## config.mk

```make
export PLATFORM = ihp-sg13g2
export DESIGN_NAME = mem_access_ctrl
export DESIGN_NICKNAME = d
export VERILOG_FILES = /design/src/rtl/mem_access_ctrl.sv
export SDC_FILE = /design/constraint.sdc
export NUM_CORES = 1
export LEC_CHECK = 0
export BUFFER_PORTS_ARGS = -buffer_cell sg13g2_buf_2
export CAP_MARGIN = 40
export CORE_ASPECT_RATIO = 1.5
export CORE_UTILIZATION = 48
export CTS_BUF_LIST = sg13g2_buf_8
export CTS_CLUSTER_DIAMETER = 40
export CTS_CLUSTER_SIZE = 4
export DETAILED_ROUTE_END_ITERATION = 8
export PLACE_DENSITY = 0.86
export SKIP_LAST_GASP = 1
export SYNTH_ARGS = -nofsm -noshare
export SYNTH_HDL_FRONTEND = slang
export SYNTH_SLANG_ARGS = --single-unit
```

## constraint.sdc

```tcl
create_clock -name clk -period 1.2 [get_ports clk]
set_input_delay 0.12 -clock clk [delete_from_list [all_inputs] [get_ports clk]]
set_output_delay 0.12 -clock clk [all_outputs]
set_load 0.005 [all_outputs]
```

## src/rtl/mem_access_ctrl.sv

```systemverilog
// Purpose : core-side initiator for the memory array; one load/store in flight, 32-bit stores done as read-modify-write.
// Latency : load RL+1, 64-bit store WC+1, 32-bit store RL+WC+1, misaligned 1 (accept -> rsp_valid).
// Backpressure: none queued; req_valid is only honoured while busy=0, otherwise dropped.
//
// Ports:
//   clk, rst_n                  clock, asynchronous active-low reset
//   req_valid/we/size/addr/wdata  request from the core (size 0=32-bit, 1=64-bit)
//   busy                        controller not idle
//   rsp_valid/err/rdata         one-cycle completion pulse, error flag, load data (held)
//   mem_address/CS/WE/OE        memory control pins, all registered
//   mem_data_in / mem_data_out  write data to / read data from the memory word
module mem_access_ctrl #(
    parameter int ADDR_W       = 32,
    parameter int DATA_W       = 64,
    parameter int READ_LATENCY = 2,
    parameter int WRITE_CYCLES = 1
) (
    input  logic              clk,
    input  logic              rst_n,
    input  logic              req_valid,
    input  logic              req_we,
    input  logic              req_size,
    input  logic [ADDR_W-1:0] req_addr,
    input  logic [DATA_W-1:0] req_wdata,
    output logic              busy,
    output logic              rsp_valid,
    output logic              rsp_err,
    output logic [DATA_W-1:0] rsp_rdata,
    output logic [ADDR_W-1:0] mem_address,
    output logic              mem_CS,
    output logic              mem_WE,
    output logic              mem_OE,
    output logic [DATA_W-1:0] mem_data_in,
    input  logic [DATA_W-1:0] mem_data_out
);

    localparam int HALF_W  = DATA_W / 2;
    localparam int CNT_MAX = (READ_LATENCY > WRITE_CYCLES) ? READ_LATENCY : WRITE_CYCLES;
    localparam int CNT_W   = (CNT_MAX > 1) ? $clog2(CNT_MAX) : 1;

    localparam logic [CNT_W-1:0] RD_LAST = CNT_W'(READ_LATENCY - 1);
    localparam logic [CNT_W-1:0] WR_LAST = CNT_W'(WRITE_CYCLES - 1);

    localparam logic [1:0] S_IDLE = 2'd0;
    localparam logic [1:0] S_RD   = 2'd1;
    localparam logic [1:0] S_WR   = 2'd2;
    localparam logic [1:0] S_RESP = 2'd3;

    // Captured request attributes still needed after the accept cycle.
    typedef struct packed {
        logic              we;
        logic              size;
        logic              addr2;   // selects the upper half for 32-bit accesses
        logic [HALF_W-1:0] wlo;     // 32-bit store data
    } op_t;

    logic [1:0]       state, state_nxt;
    logic [CNT_W-1:0] cnt, cnt_nxt;
    op_t              op;

    logic              accept;
    logic              misaligned;
    logic              rd_last;
    logic              wr_last;
    logic [HALF_W-1:0] rd_half;
    logic [DATA_W-1:0] load_data;
    logic [DATA_W-1:0] merged;

    always_comb begin
        misaligned = req_size ? (req_addr[2:0] != 3'b000) : (req_addr[1:0] != 2'b00);
        accept     = (state == S_IDLE) && req_valid;
        rd_last    = (cnt == RD_LAST);
        wr_last    = (cnt == WR_LAST);
        state_nxt  = state;
        cnt_nxt    = cnt;
        case (state)
            S_IDLE: begin
                if (req_valid) begin
                    cnt_nxt = '0;
                    if (misaligned)
                        state_nxt = S_RESP;
                    else if (req_we && req_size)
                        state_nxt = S_WR;
                    else
                        state_nxt = S_RD;   // loads and the read half of a 32-bit store
                end
            end
            S_RD: begin
                if (rd_last) begin
                    cnt_nxt   = '0;
                    state_nxt = op.we ? S_WR : S_RESP;
                end else begin
                    cnt_nxt = cnt + CNT_W'(1);
                end
            end
            S_WR: begin
                if (wr_last) begin
                    cnt_nxt   = '0;
                    state_nxt = S_RESP;
                end else begin
                    cnt_nxt = cnt + CNT_W'(1);
                end
            end
            default: begin
                state_nxt = S_IDLE;
            end
        endcase
    end

    // Data paths valid on the last RD cycle, when mem_data_out is sampled.
    always_comb begin
        rd_half   = op.addr2 ? mem_data_out[DATA_W-1:HALF_W] : mem_data_out[HALF_W-1:0];
        load_data = op.size ? mem_data_out : {{HALF_W{1'b0}}, rd_half};
        merged    = op.addr2 ? {op.wlo, mem_data_out[HALF_W-1:0]}
                             : {mem_data_out[DATA_W-1:HALF_W], op.wlo};
    end

    // Outputs are registered from the next state so strobes line up with the state they describe.
    always_ff @(posedge clk or negedge rst_n) begin
        if (!rst_n) begin
            state       <= S_IDLE;
            cnt         <= '0;
            op          <= '0;
            busy        <= 1'b0;
            rsp_valid   <= 1'b0;
            rsp_err     <= 1'b0;
            rsp_rdata   <= '0;
            mem_address <= '0;
            mem_CS      <= 1'b0;
            mem_WE      <= 1'b0;
            mem_OE      <= 1'b0;
            mem_data_in <= '0;
        end else begin
            state     <= state_nxt;
            cnt       <= cnt_nxt;
            busy      <= (state_nxt != S_IDLE);
            rsp_valid <= (state_nxt == S_RESP);
            mem_CS    <= (state_nxt == S_RD) || (state_nxt == S_WR);
            mem_OE    <= (state_nxt == S_RD);
            mem_WE    <= (state_nxt == S_WR);

            if (accept) begin
                op.we       <= req_we;
                op.size     <= req_size;
                op.addr2    <= req_addr[2];
                op.wlo      <= req_wdata[HALF_W-1:0];
                mem_address <= {3'b000, req_addr[ADDR_W-1:3]};
                if (req_we && req_size && !misaligned)
                    mem_data_in <= req_wdata;
            end

            // Read-modify-write: the merged word is ready for the first WR cycle.
            if ((state == S_RD) && rd_last && op.we)
                mem_data_in <= merged;

            // Response fields are only updated on entry to RESP and then held.
            if (state_nxt == S_RESP) begin
                rsp_err   <= (state == S_IDLE);
                rsp_rdata <= (state == S_RD) ? load_data : '0;
            end
        end
    end

    a_we_oe_excl: assert property (@(posedge clk) disable iff (!rst_n) !(mem_WE && mem_OE));
    a_strobe_cs:  assert property (@(posedge clk) disable iff (!rst_n) (mem_WE || mem_OE) |-> mem_CS);

endmodule
```

## After elaboration in Yosys (flattened, before gate mapping)

Index checks and enable logic that the tools add are counted.
W data, S select, Z words.

- Output and inout port bits: 166
- Input port bits: 165
- Word-level logic and storage cells: 57
- Bits in registers: 201

- Equal/unequal tests: 6
- Muxes and demuxes: 19
- $add $sub $neg: 1
- Reductions and logical operators: 16

Operators with widths:

| cell | number |
|---|---|
| $mux W64 | 6 |
| $mux W32 | 1 |
| $mux W2 | 5 |
| $reduce_bool A2 Y1 | 4 |
| $eq A2 B2 Y1 const B | 3 |
| $pmux W2 S3 | 1 |
| $reduce_bool A3 Y1 | 2 |
| $logic_and A1 B1 Y1 | 5 |
| $mux W1 | 5 |
| $eq A2 B1 Y1 const B | 2 |
| $reduce_and A2 Y1 | 2 |
| $pmux W1 S3 | 1 |
| $logic_not A2 Y1 | 1 |
| $ne A2 B2 Y1 const B | 1 |
| $add A1 B1 Y1 const B | 1 |
| $logic_not A1 Y1 | 1 |
| $logic_or A1 B1 Y1 | 1 |

## Logic depth before layout (Yosys ltp)

Gate-level depths: netlist of run 1.

- Depth after elaboration: 7
- Depth in mapped cells: 10
- Mapped depth without buffers: 5

## Worst setup path before layout of run 1

No wires, ideal clock.

- Kind: register -> register
- From: register state[0]
- To: register rsp_rdata[0]
- Setup slack: -0.042 ns
- Arrival: 1.115 ns
- Library setup time: 0.126 ns
- Path buffers: 5
- Clock period less this slack: 1.242 ns
- Required time: 1.074 ns
- Cell stages (with the launch flop): 11
- Cell sequence: dfrbpq_1 > buf_8 > nor2b_2 > buf_4 > a22oi_1 > a221oi_1 > buf_4 > buf_16 > buf_16 > nand3_1 > o21ai_1

- Word-level cells in the longest chain between the ends: 3
- Elaborated cells on any way between the ends: 9
- Those cells by class: eq/ne: 3; mux: 5; reduce/logical: 1

RTL lines:

| what | RTL line | text |
|---|---|---|
| start, declared | 57 | `logic [1:0] state, state_nxt;` |
| start signal, assigned | 134 | `state <= state_nxt;` |
| $eq A2 B2 Y1, or another cell as far along | 76 | `case (state)` |
| $pmux W2 S3 | 76 |  |
| $eq A2 B2 Y1 | 157 | `if (state_nxt == S_RESP) begin` |
| end signal, assigned | 159 | `rsp_rdata <= (state == S_RD) ? load_data : '0;` |
| end, declared | 28 | `output logic [DATA_W-1:0] rsp_rdata,` |

Parallel ways exist; a longest one is shown, timed or not.
A chain may end at the register's enable or synchronous reset.

## Worst setup path after layout of run 1

- From: register cnt
- To: register rsp_rdata[49]

- Word-level cells in the longest chain between the ends: 3
- Elaborated cells on any way between the ends: 4
- Those cells by class: eq/ne: 1; mux: 3

RTL lines:

| what | RTL line | text |
|---|---|---|
| start, declared | 58 | `logic [CNT_W-1:0] cnt, cnt_nxt;` |
| start signal, assigned | 135 | `cnt <= cnt_nxt;` |
| $mux W2, on equally long branches | 97, 89 |  |
| $pmux W2 S3 * | 76 |  |
| $eq A2 B2 Y1 * | 157 |  |

Mark *: on every way between the ends. The rest lies on a longest branch, timed or not.

==> reports/metrics.csv, run 1 <==
stage;metric;value;unit
global_route;All-Layer GR Usage;12.03;%
critical_path;Setup CP Type;register to register;
critical_path;CP Launch Point;cnt;
floorplan;Die ar.;52290;µm²
critical_path;CP max stage delay;0.21;ns
global_route;initial antenna violation count;0;
worst_hold_path;Hold Path Class;primary input to register;
cells_and_area;fillers;1571;
timing;Final min period;1.406;ns
placed_design;RD Place Congestion;0.5713;
timing;Max Clock Freq;711.2;MHz
timing;Final Hold Fails;0;
route;Metal4 Wirelength;3.198;mm
run_status;outcome;finished, violations left;
global_route;pin count of the biggest net entering global routing;9;
timing;# setup viols final;86;
clock_tree;Num CTS Buffers;60;
route;routed vias;9579;
route;DRT Wirelength;49.94;mm
timing;Relative slew margins;89.73;%
timing;pins over their fanout limit;0;
placed_design;HPWL after detailed placement;37.10;mm
floorplan;Rows;62;
logic_synthesis;Post-Syn Area;17890;µm²
cells_and_area;Register Area;9850;µm²
critical_path;Crit-path slowest cell;a221oi_1;
critical_path;Crit path max-delay family;buffers and inverters;
cells_and_area;share of cells above drive strength 1;34.38;%
route;vias per inst;6.009;
clock_tree;TritonCTS clock tree;done;
route;Metal3 WL;19.36;mm
timing;clk_skew;0.009310;ns
critical_path;Buffers & Inverters on Critical Path;5;
floorplan;Ports;331;
critical_path;CP Cell Sequence;buf_1, nand2b_1, a21o_1, a221oi_1, buf_2, buf_2, buf_8, buf_16, nand3_1, o21ai_1;
timing;unrepaired setup endpoints after global routing;yes;
global_route;vias in the first global route;9205;
cells_and_area;Total Nets Final;1749;
floorplan;Die W;192.6;µm
floorplan;Initial Util;48.63;%
clock_tree;H-Tree Depth;3;
cells_and_area;fin area;25220;µm²
flow_run;max-cap violations;0;
placed_design;IO buf count;327;
global_route;grt total ovfl;0;
route;Routed Metal2 length;27.39;mm
logic_synthesis;Mapped Cells;994;
timing;setup_tns;-9.616;ns
route;router iterations before antenna repair;4;
critical_path;Worst EP arrival;1.57;ns
clock_tree;Worst-path clk slew;0.02;ns
timing;Slew Viols, Final;0;
cells_and_area;Area Overhead vs Synth;40.99;%
logic_synthesis;Ys Warns;1;
power_and_ir_drop;leakage power;983.2;nW
critical_path;most frequent CP cell;buf_2;
critical_path;startpoint types;register;
clock_tree;Clock Sinks;201;
power_and_ir_drop;P per Cell Area;1259;nW/µm²
global_route;global-route wire length before repair;71.06;mm
route;Avg WL per Cell;31.33;µm
route;DRC viols;0;
critical_path;required time of the critical path;1.36;ns
worst_hold_path;Worst Hold Launch;mem_data_out[33];
cells_and_area;ant diodes;0;
route;Top Metal Used;Metal4;
floorplan;die height;271.4;µm
logic_synthesis;register area share after synthesis;55.04;%
critical_path;worst-path fanout max;8;
placed_design;Placed Area;22160;µm²
timing;Tcrit/Tclk final;117.2;%
route;post-route ant nets;0;
clock_tree;Root Driver;buf_8;
logic_synthesis;flops & latches, synth;201;
power_and_ir_drop;maximum VDD drop;20.81;mV
logic_synthesis;Unique masters post-synth;29;
cells_and_area;footprint of the multi-input gates;6543;µm²
logic_synthesis;synthesized area per cell;18.00;µm²
clock_tree;worst-skew pair later-pin latency;0.29;ns
run_status;failing checks;setup timing;
floorplan;core area;36790;µm²
timing;worst-margin pin slew;0.2576;ns
clock_tree;Max Root-Sink Buffers;3;
critical_path;r2r startpoint;cnt;
timing;slack of the critical path;-0.2060;ns
floorplan;Tapcells;0;
critical_path;CP Capture Type;register;
route;Iteration-0 DRC Markers;765;
-- state kept, by name (all words and copies together) (netlist names), 2 cells and up --
name	flops
rsp_rdata	64
mem_data_in	64
mem_address	29
op	35
state	2
-- worst paths after layout --
check                                 end  slack, ns  cells after the start
setup / recovery            rsp_rdata[49]      -0.21                     10
hold / removal              rsp_rdata[33]       0.02                      3
setup reg to reg            rsp_rdata[49]      -0.21                     10
hold reg to reg            mem_data_in[2]       0.28                      2
max in group asynchronous           op[3]       0.39                      5
min in group asynchronous          op[19]       0.04                      1
-- cells in the mapped netlist --
cell type      count  area share [%]
dfrbpq_1         201              55
o21ai_1          195             9.9
nand2_1          133             5.4
mux2_1            86             8.7
inv_1             67             2.0
a21oi_1           66             3.3
nor2b_1           65             3.3
nand3_1           64             3.2
buf_2             30             1.5
buf_1             28             1.1
buf_8             15             2.0
mux2_2            11             1.2
buf_16             6             1.5
nand2b_1           6            0.30
and2_1             3            0.15
nor2_1             3            0.12
buf_4              2            0.16
dlygate4sd1_1      2            0.16
a21o_1             1           0.071
a221oi_1           1           0.081
a22oi_1            1           0.061
and4_2             1           0.091
nand3b_1           1           0.071
nor2_2             1           0.061
nor2b_2            1           0.071
nor4_1             1           0.061
or2_1              1           0.051
tielo              1           0.041
xor2_1             1           0.081
-- power by group --
group / switching (mW) / internal (mW) / total, mW
registers: 1.16 / 13.2 / 14.3
clock network: 2.16 / 3.97 / 6.14
logic: 5.09 / 6.19 / 11.3
total: 8.41 / 23.3 / 31.8
-- logic make-up after synthesis --
kind of cell              Yosys count  share of synthesized area (%)
xor gates and xnor gates            1                        0.08114
and+or+nand+nor                   280                          12.92
DFF                               201                          55.04
buffers and inverters             150                          8.519
other                               1                        0.04057
AOI/OAI and AO/OA                 264                          13.45
muxes                              97                          9.949
-- layout by cell type, fill, tap and decap left out, types with 5 or more instances in the layout --
cell,Yosys,routed
a21oi_1,66,64
buf_1,28,114
buf_16,6,13
buf_2,30,374
buf_4,2,24
buf_8,15,112
dfrbpq_1,201,199
dlygate4sd3_1,0,37
inv_1,67,73
mux2_1,86,86
mux2_2,11,11
nand2_1,133,128
nand2_2,0,5
nand2b_1,6,6
nand3_1,64,64
nor2b_1,65,65
o21ai_1,195,195
-- area by class of cell --
class | count | area share, %
Clock buffer | 65 | 6.078
Clock inverter | 7 | 0.1583
Inverter | 67 | 1.446
Multi-Input combinational cell | 642 | 25.94
Sequential cell | 201 | 39.05
Tie cell | 3 | 0.08632
Timing Repair Buffer | 609 | 27.24
-- stage by stage --
step	setup slack [ns]	power [mW]	instances	utilization [%]	hold WS [ns]
after detailed placement	-0.2457	24.01	1455	60.25	0.2760
final	-0.2060	31.76	1594	68.57	0.02339
after global routing	-0.2932	33.19	1594	68.57	0.0005449
after global placement	-0.1019	23.58	1454	60.23	0.2703
after CTS	-0.1580	30.97	1567	67.02	0.0001936
after floorplan	-0.02566	19.75	996	-	0.2170
-- tightest hold or removal path: stages --
cell and delay, ns:
buf_2 0.07, nand3_1 0.04, o21ai_1 0.04
-- metal layers --
metal	track usage, %	up-vias
Metal2	32.98	4462
Metal3	16.51	415
Metal1	-	4702
Metal5	0	-
Metal4	0.2685	0
-- timing repair --
| item | CTS | global route |
|---|---|---|
| hold buffers | 23 | 14 |
| endpoints found under the setup margin | 138 | 160 |
| resized for setup | 47 | 29 |
| pin swaps | 11 | 5 |
| setup buffers | 19 | 15 |
| hold endpoints to repair | 23 | 14 |
No activity file was read; power rests on OpenSTA's default activity.
==> run 2, diff against run 1 <==
Settings changed: SKIP_CTS_REPAIR_TIMING set to 1.
==> run 2 against run 1 <==
The flow still finishes with violations (setup timing). Cell count decreased by 0.88%. Largest cell class unchanged. Clock power about the same. Clock skew increased by 0.0013 ns. Fmax up 1.9%. Power shrank 1.1%. Critical path depth fell by 2. Global-route usage is 0.63 points lower. Routed wire length grew 0.15%. Combinational power shrank 4%. Largest power group unchanged. Sequential cell count unchanged. Critical path type unchanged. Sequential share of layout area grew 0.58 points. First-iteration DRC count grew 0.65%.
==> reports/metrics.csv, run 2 (synthesis results as in run 1) <==
stage;metric;value;unit;change
timing;# setup viols final;90;;+4.7%
clock_tree;Root Driver;buf_8;;
floorplan;die height;271.4;µm;unchanged
power_and_ir_drop;P per Cell Area;1263;nW/µm²;+0.34%
critical_path;CP Launch Point;state[1];;
critical_path;Worst setup endpoint;rsp_rdata[9];;
global_route;initial antenna violation count;0;;unchanged
clock_tree;Num CTS Buffers;60;;unchanged
critical_path;worst r2r dst;rsp_rdata[9];;
cells_and_area;Total Nets Final;1735;;-0.80%
floorplan;Die ar.;52290;µm²;unchanged
timing;slack of the critical path;-0.1797;ns;+0.02628 ns
placed_design;RD Place Congestion;0.5713;;unchanged
critical_path;reg-to-reg setup timing slack;-0.18;ns;+0.03 ns
critical_path;startpoint types;register;;
global_route;global-route wire length before repair;67.64;mm;-4.8%
cells_and_area;most frequent cells in the layout;buf_2, dfrbpq_1, o21ai_1;;
timing;Relative slew margins;88.99;%;-0.74 points
route;Metal3 WL;19.47;mm;+0.57%
timing;worst-margin pin slew;0.2761;ns;+0.01847 ns
clock_tree;TritonCTS clock tree;done;;
global_route;All-Layer GR Usage;11.39;%;-0.63 points
worst_hold_path;Hold Crit Depth;3;;unchanged
timing;unrepaired setup endpoints after global routing;yes;;
placed_design;IO buf count;327;;unchanged
floorplan;Rows;62;;unchanged
timing;pins over their fanout limit;0;;unchanged
clock_tree;H-Tree Depth;3;;unchanged
timing;Final min period;1.380;ns;-0.02628 ns
critical_path;Worst EP arrival;1.53;ns;-0.04 ns
critical_path;Setup CP Type;register to register;;
cells_and_area;commonest non-fill, non-tap cell in the layout;buf_2;;
clock_tree;Clock Sinks;201;;unchanged
route;Avg WL per Cell;31.66;µm;+1.0%
timing;Tcrit/Tclk final;115.0;%;-2.2 points
route;DRC viols;0;;unchanged
cells_and_area;largest registers;mem_data_in x64, rsp_rdata x64, op x35;;
critical_path;required time of the critical path;1.35;ns;about the same
worst_hold_path;Hold Path Class;primary input to register;;
route;router iterations before antenna repair;5;;+1
clock_tree;worst-skew pair later-pin latency;0.29;ns;about the same
cells_and_area;share of cells above drive strength 1;34.24;%;-0.14 points
floorplan;core area;36790;µm²;unchanged
critical_path;CP Capture Type;register;;
floorplan;Tapcells;0;;unchanged
cells_and_area;ant diodes;0;;unchanged
timing;Slew Viols, Final;0;;unchanged
route;vias per inst;6.116;;+1.8%
floorplan;Initial Util;48.63;%;unchanged
critical_path;worst-path fanout max;8;;unchanged
placed_design;HPWL after detailed placement;37.10;mm;unchanged
route;DRT Wirelength;50.02;mm;+0.15%
timing;Final Hold Fails;0;;unchanged
floorplan;Ports;331;;unchanged
timing;Max Clock Freq;724.8;MHz;+1.9%
timing;clk_skew;0.01062;ns;+0.001307 ns
clock_tree;Worst-path clk slew;0.03;ns;about the same
power_and_ir_drop;maximum VDD drop;22.58;mV;+8.5%
run_status;outcome;finished, violations left;;
route;post-route ant nets;0;;unchanged
global_route;pin count of the biggest net entering global routing;9;;unchanged
flow_run;max-cap violations;0;;unchanged
floorplan;Die W;192.6;µm;unchanged
power_and_ir_drop;total power draw;31.40;mW;-1.1%
cells_and_area;Area Overhead vs Synth;38.94;%;
route;Iteration-0 DRC Markers;770;;+0.65%
power_and_ir_drop;leakage power;995.2;nW;+1.2%
route;Routed Metal2 length;27.13;mm;-0.92%
critical_path;r2r worst-path depth;8;;-2
critical_path;r2r startpoint;state[1];;
clock_tree;Max Root-Sink Buffers;3;;unchanged
run_status;failing checks;setup timing;;
placed_design;Place WS;-0.2457;ns;unchanged
route;routed vias;9663;;+0.88%
global_route;vias in the first global route;8983;;-2.4%
route;Metal4 Wirelength;3.404;mm;+6.4%
global_route;grt total ovfl;0;;unchanged
==> run 2: changes by cell type in the layout (fill, tap and decap cells not counted) <==
cell,change
buf_4,+4
nand2_1,+4
buf_1,-7
buf_2,-3
buf_16,-8
buf_8,+4
nand2_2,-4
dlygate4sd3_1,-4
==> run 2: routing by layer <==
metal / GRT usage, % / share of wire [%] / vias up
Metal4: 0.2937 / 6.8 / 2
Metal2: 30.44 / 54 / 4562
Metal3: 16.25 / 39 / 426
Metal5: 0 / 0.024 / -
Metal1: - / - / 4673
==> run 2: through the flow <==
step	instances	utilization (%)	cell area, µm²	hold slack (ns)	TNS (ns)
final	1580	67.57	24860	0.02199	-8.388
after detailed placement	1455	60.25	22160	0.2760	-9.100
after CTS	1527	64.53	23740	-0.01540	-12.72
after global placement	1454	60.23	22160	0.2703	-3.203
after global routing	1580	67.57	24860	-0.002636	-19.97
after floorplan	996	-	17920	0.2170	-1.025
==> run 2: worst max-delay path, stage by stage, from the launching register on <==
cell and delay (ns):
dfrbpq_2 0.20, nand3b_1 0.16, nand2b_1 0.13, a221oi_1 0.19
buf_2 0.18, buf_8 0.12, buf_16 0.08, nand3_1 0.10
o21ai_1 0.07
==> run 2: how the worst min path moves through the flow <==
stage,startpoint,end,slack (ns)
6_report,mem_data_out[41],rsp_rdata[41],0.02
5_1_grt,req_addr[13],mem_address[10],-0.003
4_1_cts,mem_data_out[60],rsp_rdata[60],-0.02
3_5_place_dp,mem_data_in[63],mem_data_in[63],0.28
3_3_place_gp,mem_data_in[34],mem_data_in[34],0.27
2_1_floorplan,rst_n,busy,0.22
==> run 2: layout make-up <==
class                           instances  area, µm²
Clock buffer                           65       1533
Fill cell                            1595      11930
Inverter                               67      364.7
Tie cell                                3      21.77
Multi-Input combinational cell        642       6528
Timing Repair Buffer                  595       6517
Sequential cell                       201       9850
Clock inverter                          7      39.92
==> run 2: power by group <==
group | total, mW | internal [mW] | switching, mW
combinational | 10.9 | 5.88 | 5.02
sequential | 14.4 | 13.2 | 1.18
clock | 6.13 | 3.97 | 2.16
total | 31.4 | 23.0 | 8.35
==> run 3, diff against run 2 <==
Settings changed: CORE_UTILIZATION 48 to 50, SETUP_SLACK_MARGIN set to 0.3.
Clock period 1.2 ns to 1.35 ns, I/O delays scaled along.
==> run 3 against run 2 <==
The flow still finishes with violations (setup timing). Design area rose by 2.4%. Hold slack improved by 0.0096 ns. Combinational power fell by 6%. Die area fell by 3.4%. Clock power fell by 10%. Via count rose by 0.58%. Sequential power fell by 11%. Sequential cell count did not move. Global-route usage rose by 0.12 points. Non-clock buffer count fell by 56. Cell count fell by 3.4%. Largest power group unchanged. Highest routed layer is now Metal4.
==> reports/metrics.csv, run 3 (synthesis results as in run 1) <==
stage;metric;value;unit;change
cells_and_area;largest registers;mem_data_in x64, rsp_rdata x64, op x35;;
placed_design;IO buf count;327;;unchanged
cells_and_area;most frequent cells in the layout;buf_2, dfrbpq_1, o21ai_1;;
run_status;outcome;finished, violations left;;
critical_path;required time of the critical path;1.50;ns;+0.15 ns
global_route;vias in the first global route;8862;;-1.3%
critical_path;CP Capture Type;register;;
timing;# setup viols final;46;;-49%
global_route;All-Layer GR Usage;11.51;%;+0.12 points
route;Routed Metal2 length;27.11;mm;about the same
cells_and_area;Finished Layout Cells;1527;;-3.4%
clock_tree;Root Driver;buf_8;;
power_and_ir_drop;clock share of power;19.3;%;-0.2 points
clock_tree;TritonCTS clock tree;done;;
route;DRC viols;0;;unchanged
clock_tree;Max Root-Sink Buffers;3;;unchanged
cells_and_area;Total Nets Final;1680;;-3.2%
timing;pins over their fanout limit;0;;unchanged
route;router iterations before antenna repair;5;;unchanged
floorplan;core area;34950;µm²;-5.0%
cells_and_area;fillers;1293;;-19%
flow_run;max-cap violations;0;;unchanged
floorplan;die height;266.7;µm;-1.8%
route;routed vias;9719;;+0.58%
timing;setup_tns;-0.9504;ns;+7.438 ns
timing;Tcrit/Tclk final;109.6;%;-5.4 points
cells_and_area;share of cells above drive strength 1;37.79;%;+3.5 points
power_and_ir_drop;Sw Ratio;27.02;%;+0.42 points
placed_design;Inst Count DP;1417;;-2.6%
global_route;grt total ovfl;0;;unchanged
route;post-route ant nets;0;;unchanged
timing;slack of the critical path;-0.1293;ns;+0.05038 ns
clock_tree;Num CTS Buffers;61;;+1.7%
critical_path;Setup CP Type;register to register;;
placed_design;HPWL after detailed placement;35.63;mm;-4.0%
cells_and_area;ant diodes;0;;unchanged
timing;worst-margin pin slew;0.2435;ns;-0.03258 ns
floorplan;Rows;60;;-3.2%
global_route;pin count of the biggest net entering global routing;9;;unchanged
placed_design;RD Place Congestion;0.5655;;-1.0%
critical_path;worst-path fanout max;8;;unchanged
clock_tree;worst-skew pair later-pin latency;0.29;ns;about the same
floorplan;Die W;189.4;µm;-1.7%
power_and_ir_drop;total power draw;28.52;mW;-9.2%
placed_design;Placed Area;21410;µm²;-3.4%
cells_and_area;fin area;25450;µm²;+2.4%
power_and_ir_drop;Seq pwr share;44.9;%;-0.9 points
route;Metal3 WL;20.33;mm;+4.4%
floorplan;Tapcells;0;;unchanged
power_and_ir_drop;switching power;7.707;mW;-7.7%
power_and_ir_drop;P per Cell Area;1121;nW/µm²;-11%
critical_path;startpoint types;register;;
clock_tree;H-Tree Depth;3;;unchanged
route;Avg WL per Cell;33.52;µm;+5.9%
power_and_ir_drop;maximum VDD drop;14.47;mV;-36%
global_route;global-route wire length before repair;66.51;mm;-1.7%
floorplan;Initial Util;51.19;%;+2.6 points
worst_hold_path;Hold Path Class;primary input to register;;
route;Metal4 Wirelength;3.748;mm;+10%
timing;Final Hold Fails;0;;unchanged
critical_path;reg-to-reg setup timing slack;-0.13;ns;+0.05 ns
route;Iteration-0 DRC Markers;795;;+3.2%
route;DRT Wirelength;51.19;mm;+2.3%
power_and_ir_drop;Gate power share;35.9;%;+1.2 points
timing;Final min period;1.479;ns;+0.09962 ns
floorplan;Ports;331;;unchanged
power_and_ir_drop;leakage power;887.2;nW;-11%
clock_tree;Clock Sinks;201;;unchanged
cells_and_area;Area Overhead vs Synth;42.24;%;
timing;clk_skew;0.01045;ns;-0.0001710 ns
power_and_ir_drop;Pint;20.81;mW;-9.7%
timing;Relative slew margins;90.29;%;+1.3 points
run_status;failing checks;setup timing;;
timing;Slew Viols, Final;0;;unchanged
route;vias per inst;6.365;;+4.1%
timing;Max Clock Freq;676.0;MHz;-6.7%
timing;unrepaired setup endpoints after global routing;yes;;
timing;WHS;0.03159;ns;+0.009604 ns
critical_path;Worst EP arrival;1.63;ns;+0.10 ns
floorplan;Die ar.;50520;µm²;-3.4%
global_route;initial antenna violation count;0;;unchanged
clock_tree;Worst-path clk slew;0.03;ns;about the same
cells_and_area;commonest non-fill, non-tap cell in the layout;buf_2;;
-- run 3: cell type report --
cell class              instances  area (µm²)  share of cell area [%]
repair buffers                539        6955                   27.33
multi-input cells             642        6666                   26.20
clock inverters                10       56.25                  0.2210
clock buffers                  65        1533                   6.025
inverters                      67       364.7                   1.433
flip-flops and latches        201        9850                   38.71
tie cells                       3       21.77                 0.08556
-- run 3: metal layers --
metal	global-route usage [%]	part of all wire, %	vias up
Metal3	16.85	40	531
Metal1	-	-	4585
Metal2	30.05	53	4603
Metal5	0	0	-
Metal4	0.5633	7.3	0
-- run 3: worst paths after layout --
path / from / end / cells past startpoint
worst max-delay path: state[1] / rsp_rdata[53] / 8
worst min-delay path: mem_data_out[35] / rsp_rdata[35] / 3
worst max register to register: state[1] / rsp_rdata[53] / 8
worst min register to register: mem_data_in[0] / mem_data_in[0] / 2
max in group asynchronous: rst_n / mem_address[19] / 4
min in group asynchronous: rst_n / mem_data_in[62] / 2
-- run 3: power groups by stage --
stage / registers [mW] / clock network [mW] / logic (mW)
after global routing: 13.0 / 5.73 / 11.0
after CTS: 12.7 / 5.44 / 7.94
after floorplan: 12.5 / 0 / 5.15
final: 12.8 / 5.49 / 10.2
after global placement: 12.6 / 0 / 7.60
after detailed placement: 12.7 / 0 / 7.86
-- run 3: critical path, stage by stage, from the launching register on --
cell      delay (ns)
dfrbpq_2        0.20
nand3b_1        0.18
nand2b_1        0.12
a221oi_1        0.23
buf_8           0.17
buf_2           0.13
buf_2           0.12
nand3_1         0.10
o21ai_1         0.07
-- run 3: metrics by stage --
stage / setup slack, ns / util, %
6_report: -0.1293 / 72.82
3_3_place_gp: 0.05849 / 61.26
2_1_floorplan: 0.1243 / -
4_1_cts: -0.04766 / 65.80
3_5_place_dp: -0.03325 / 61.26
5_1_grt: -0.1873 / 72.82
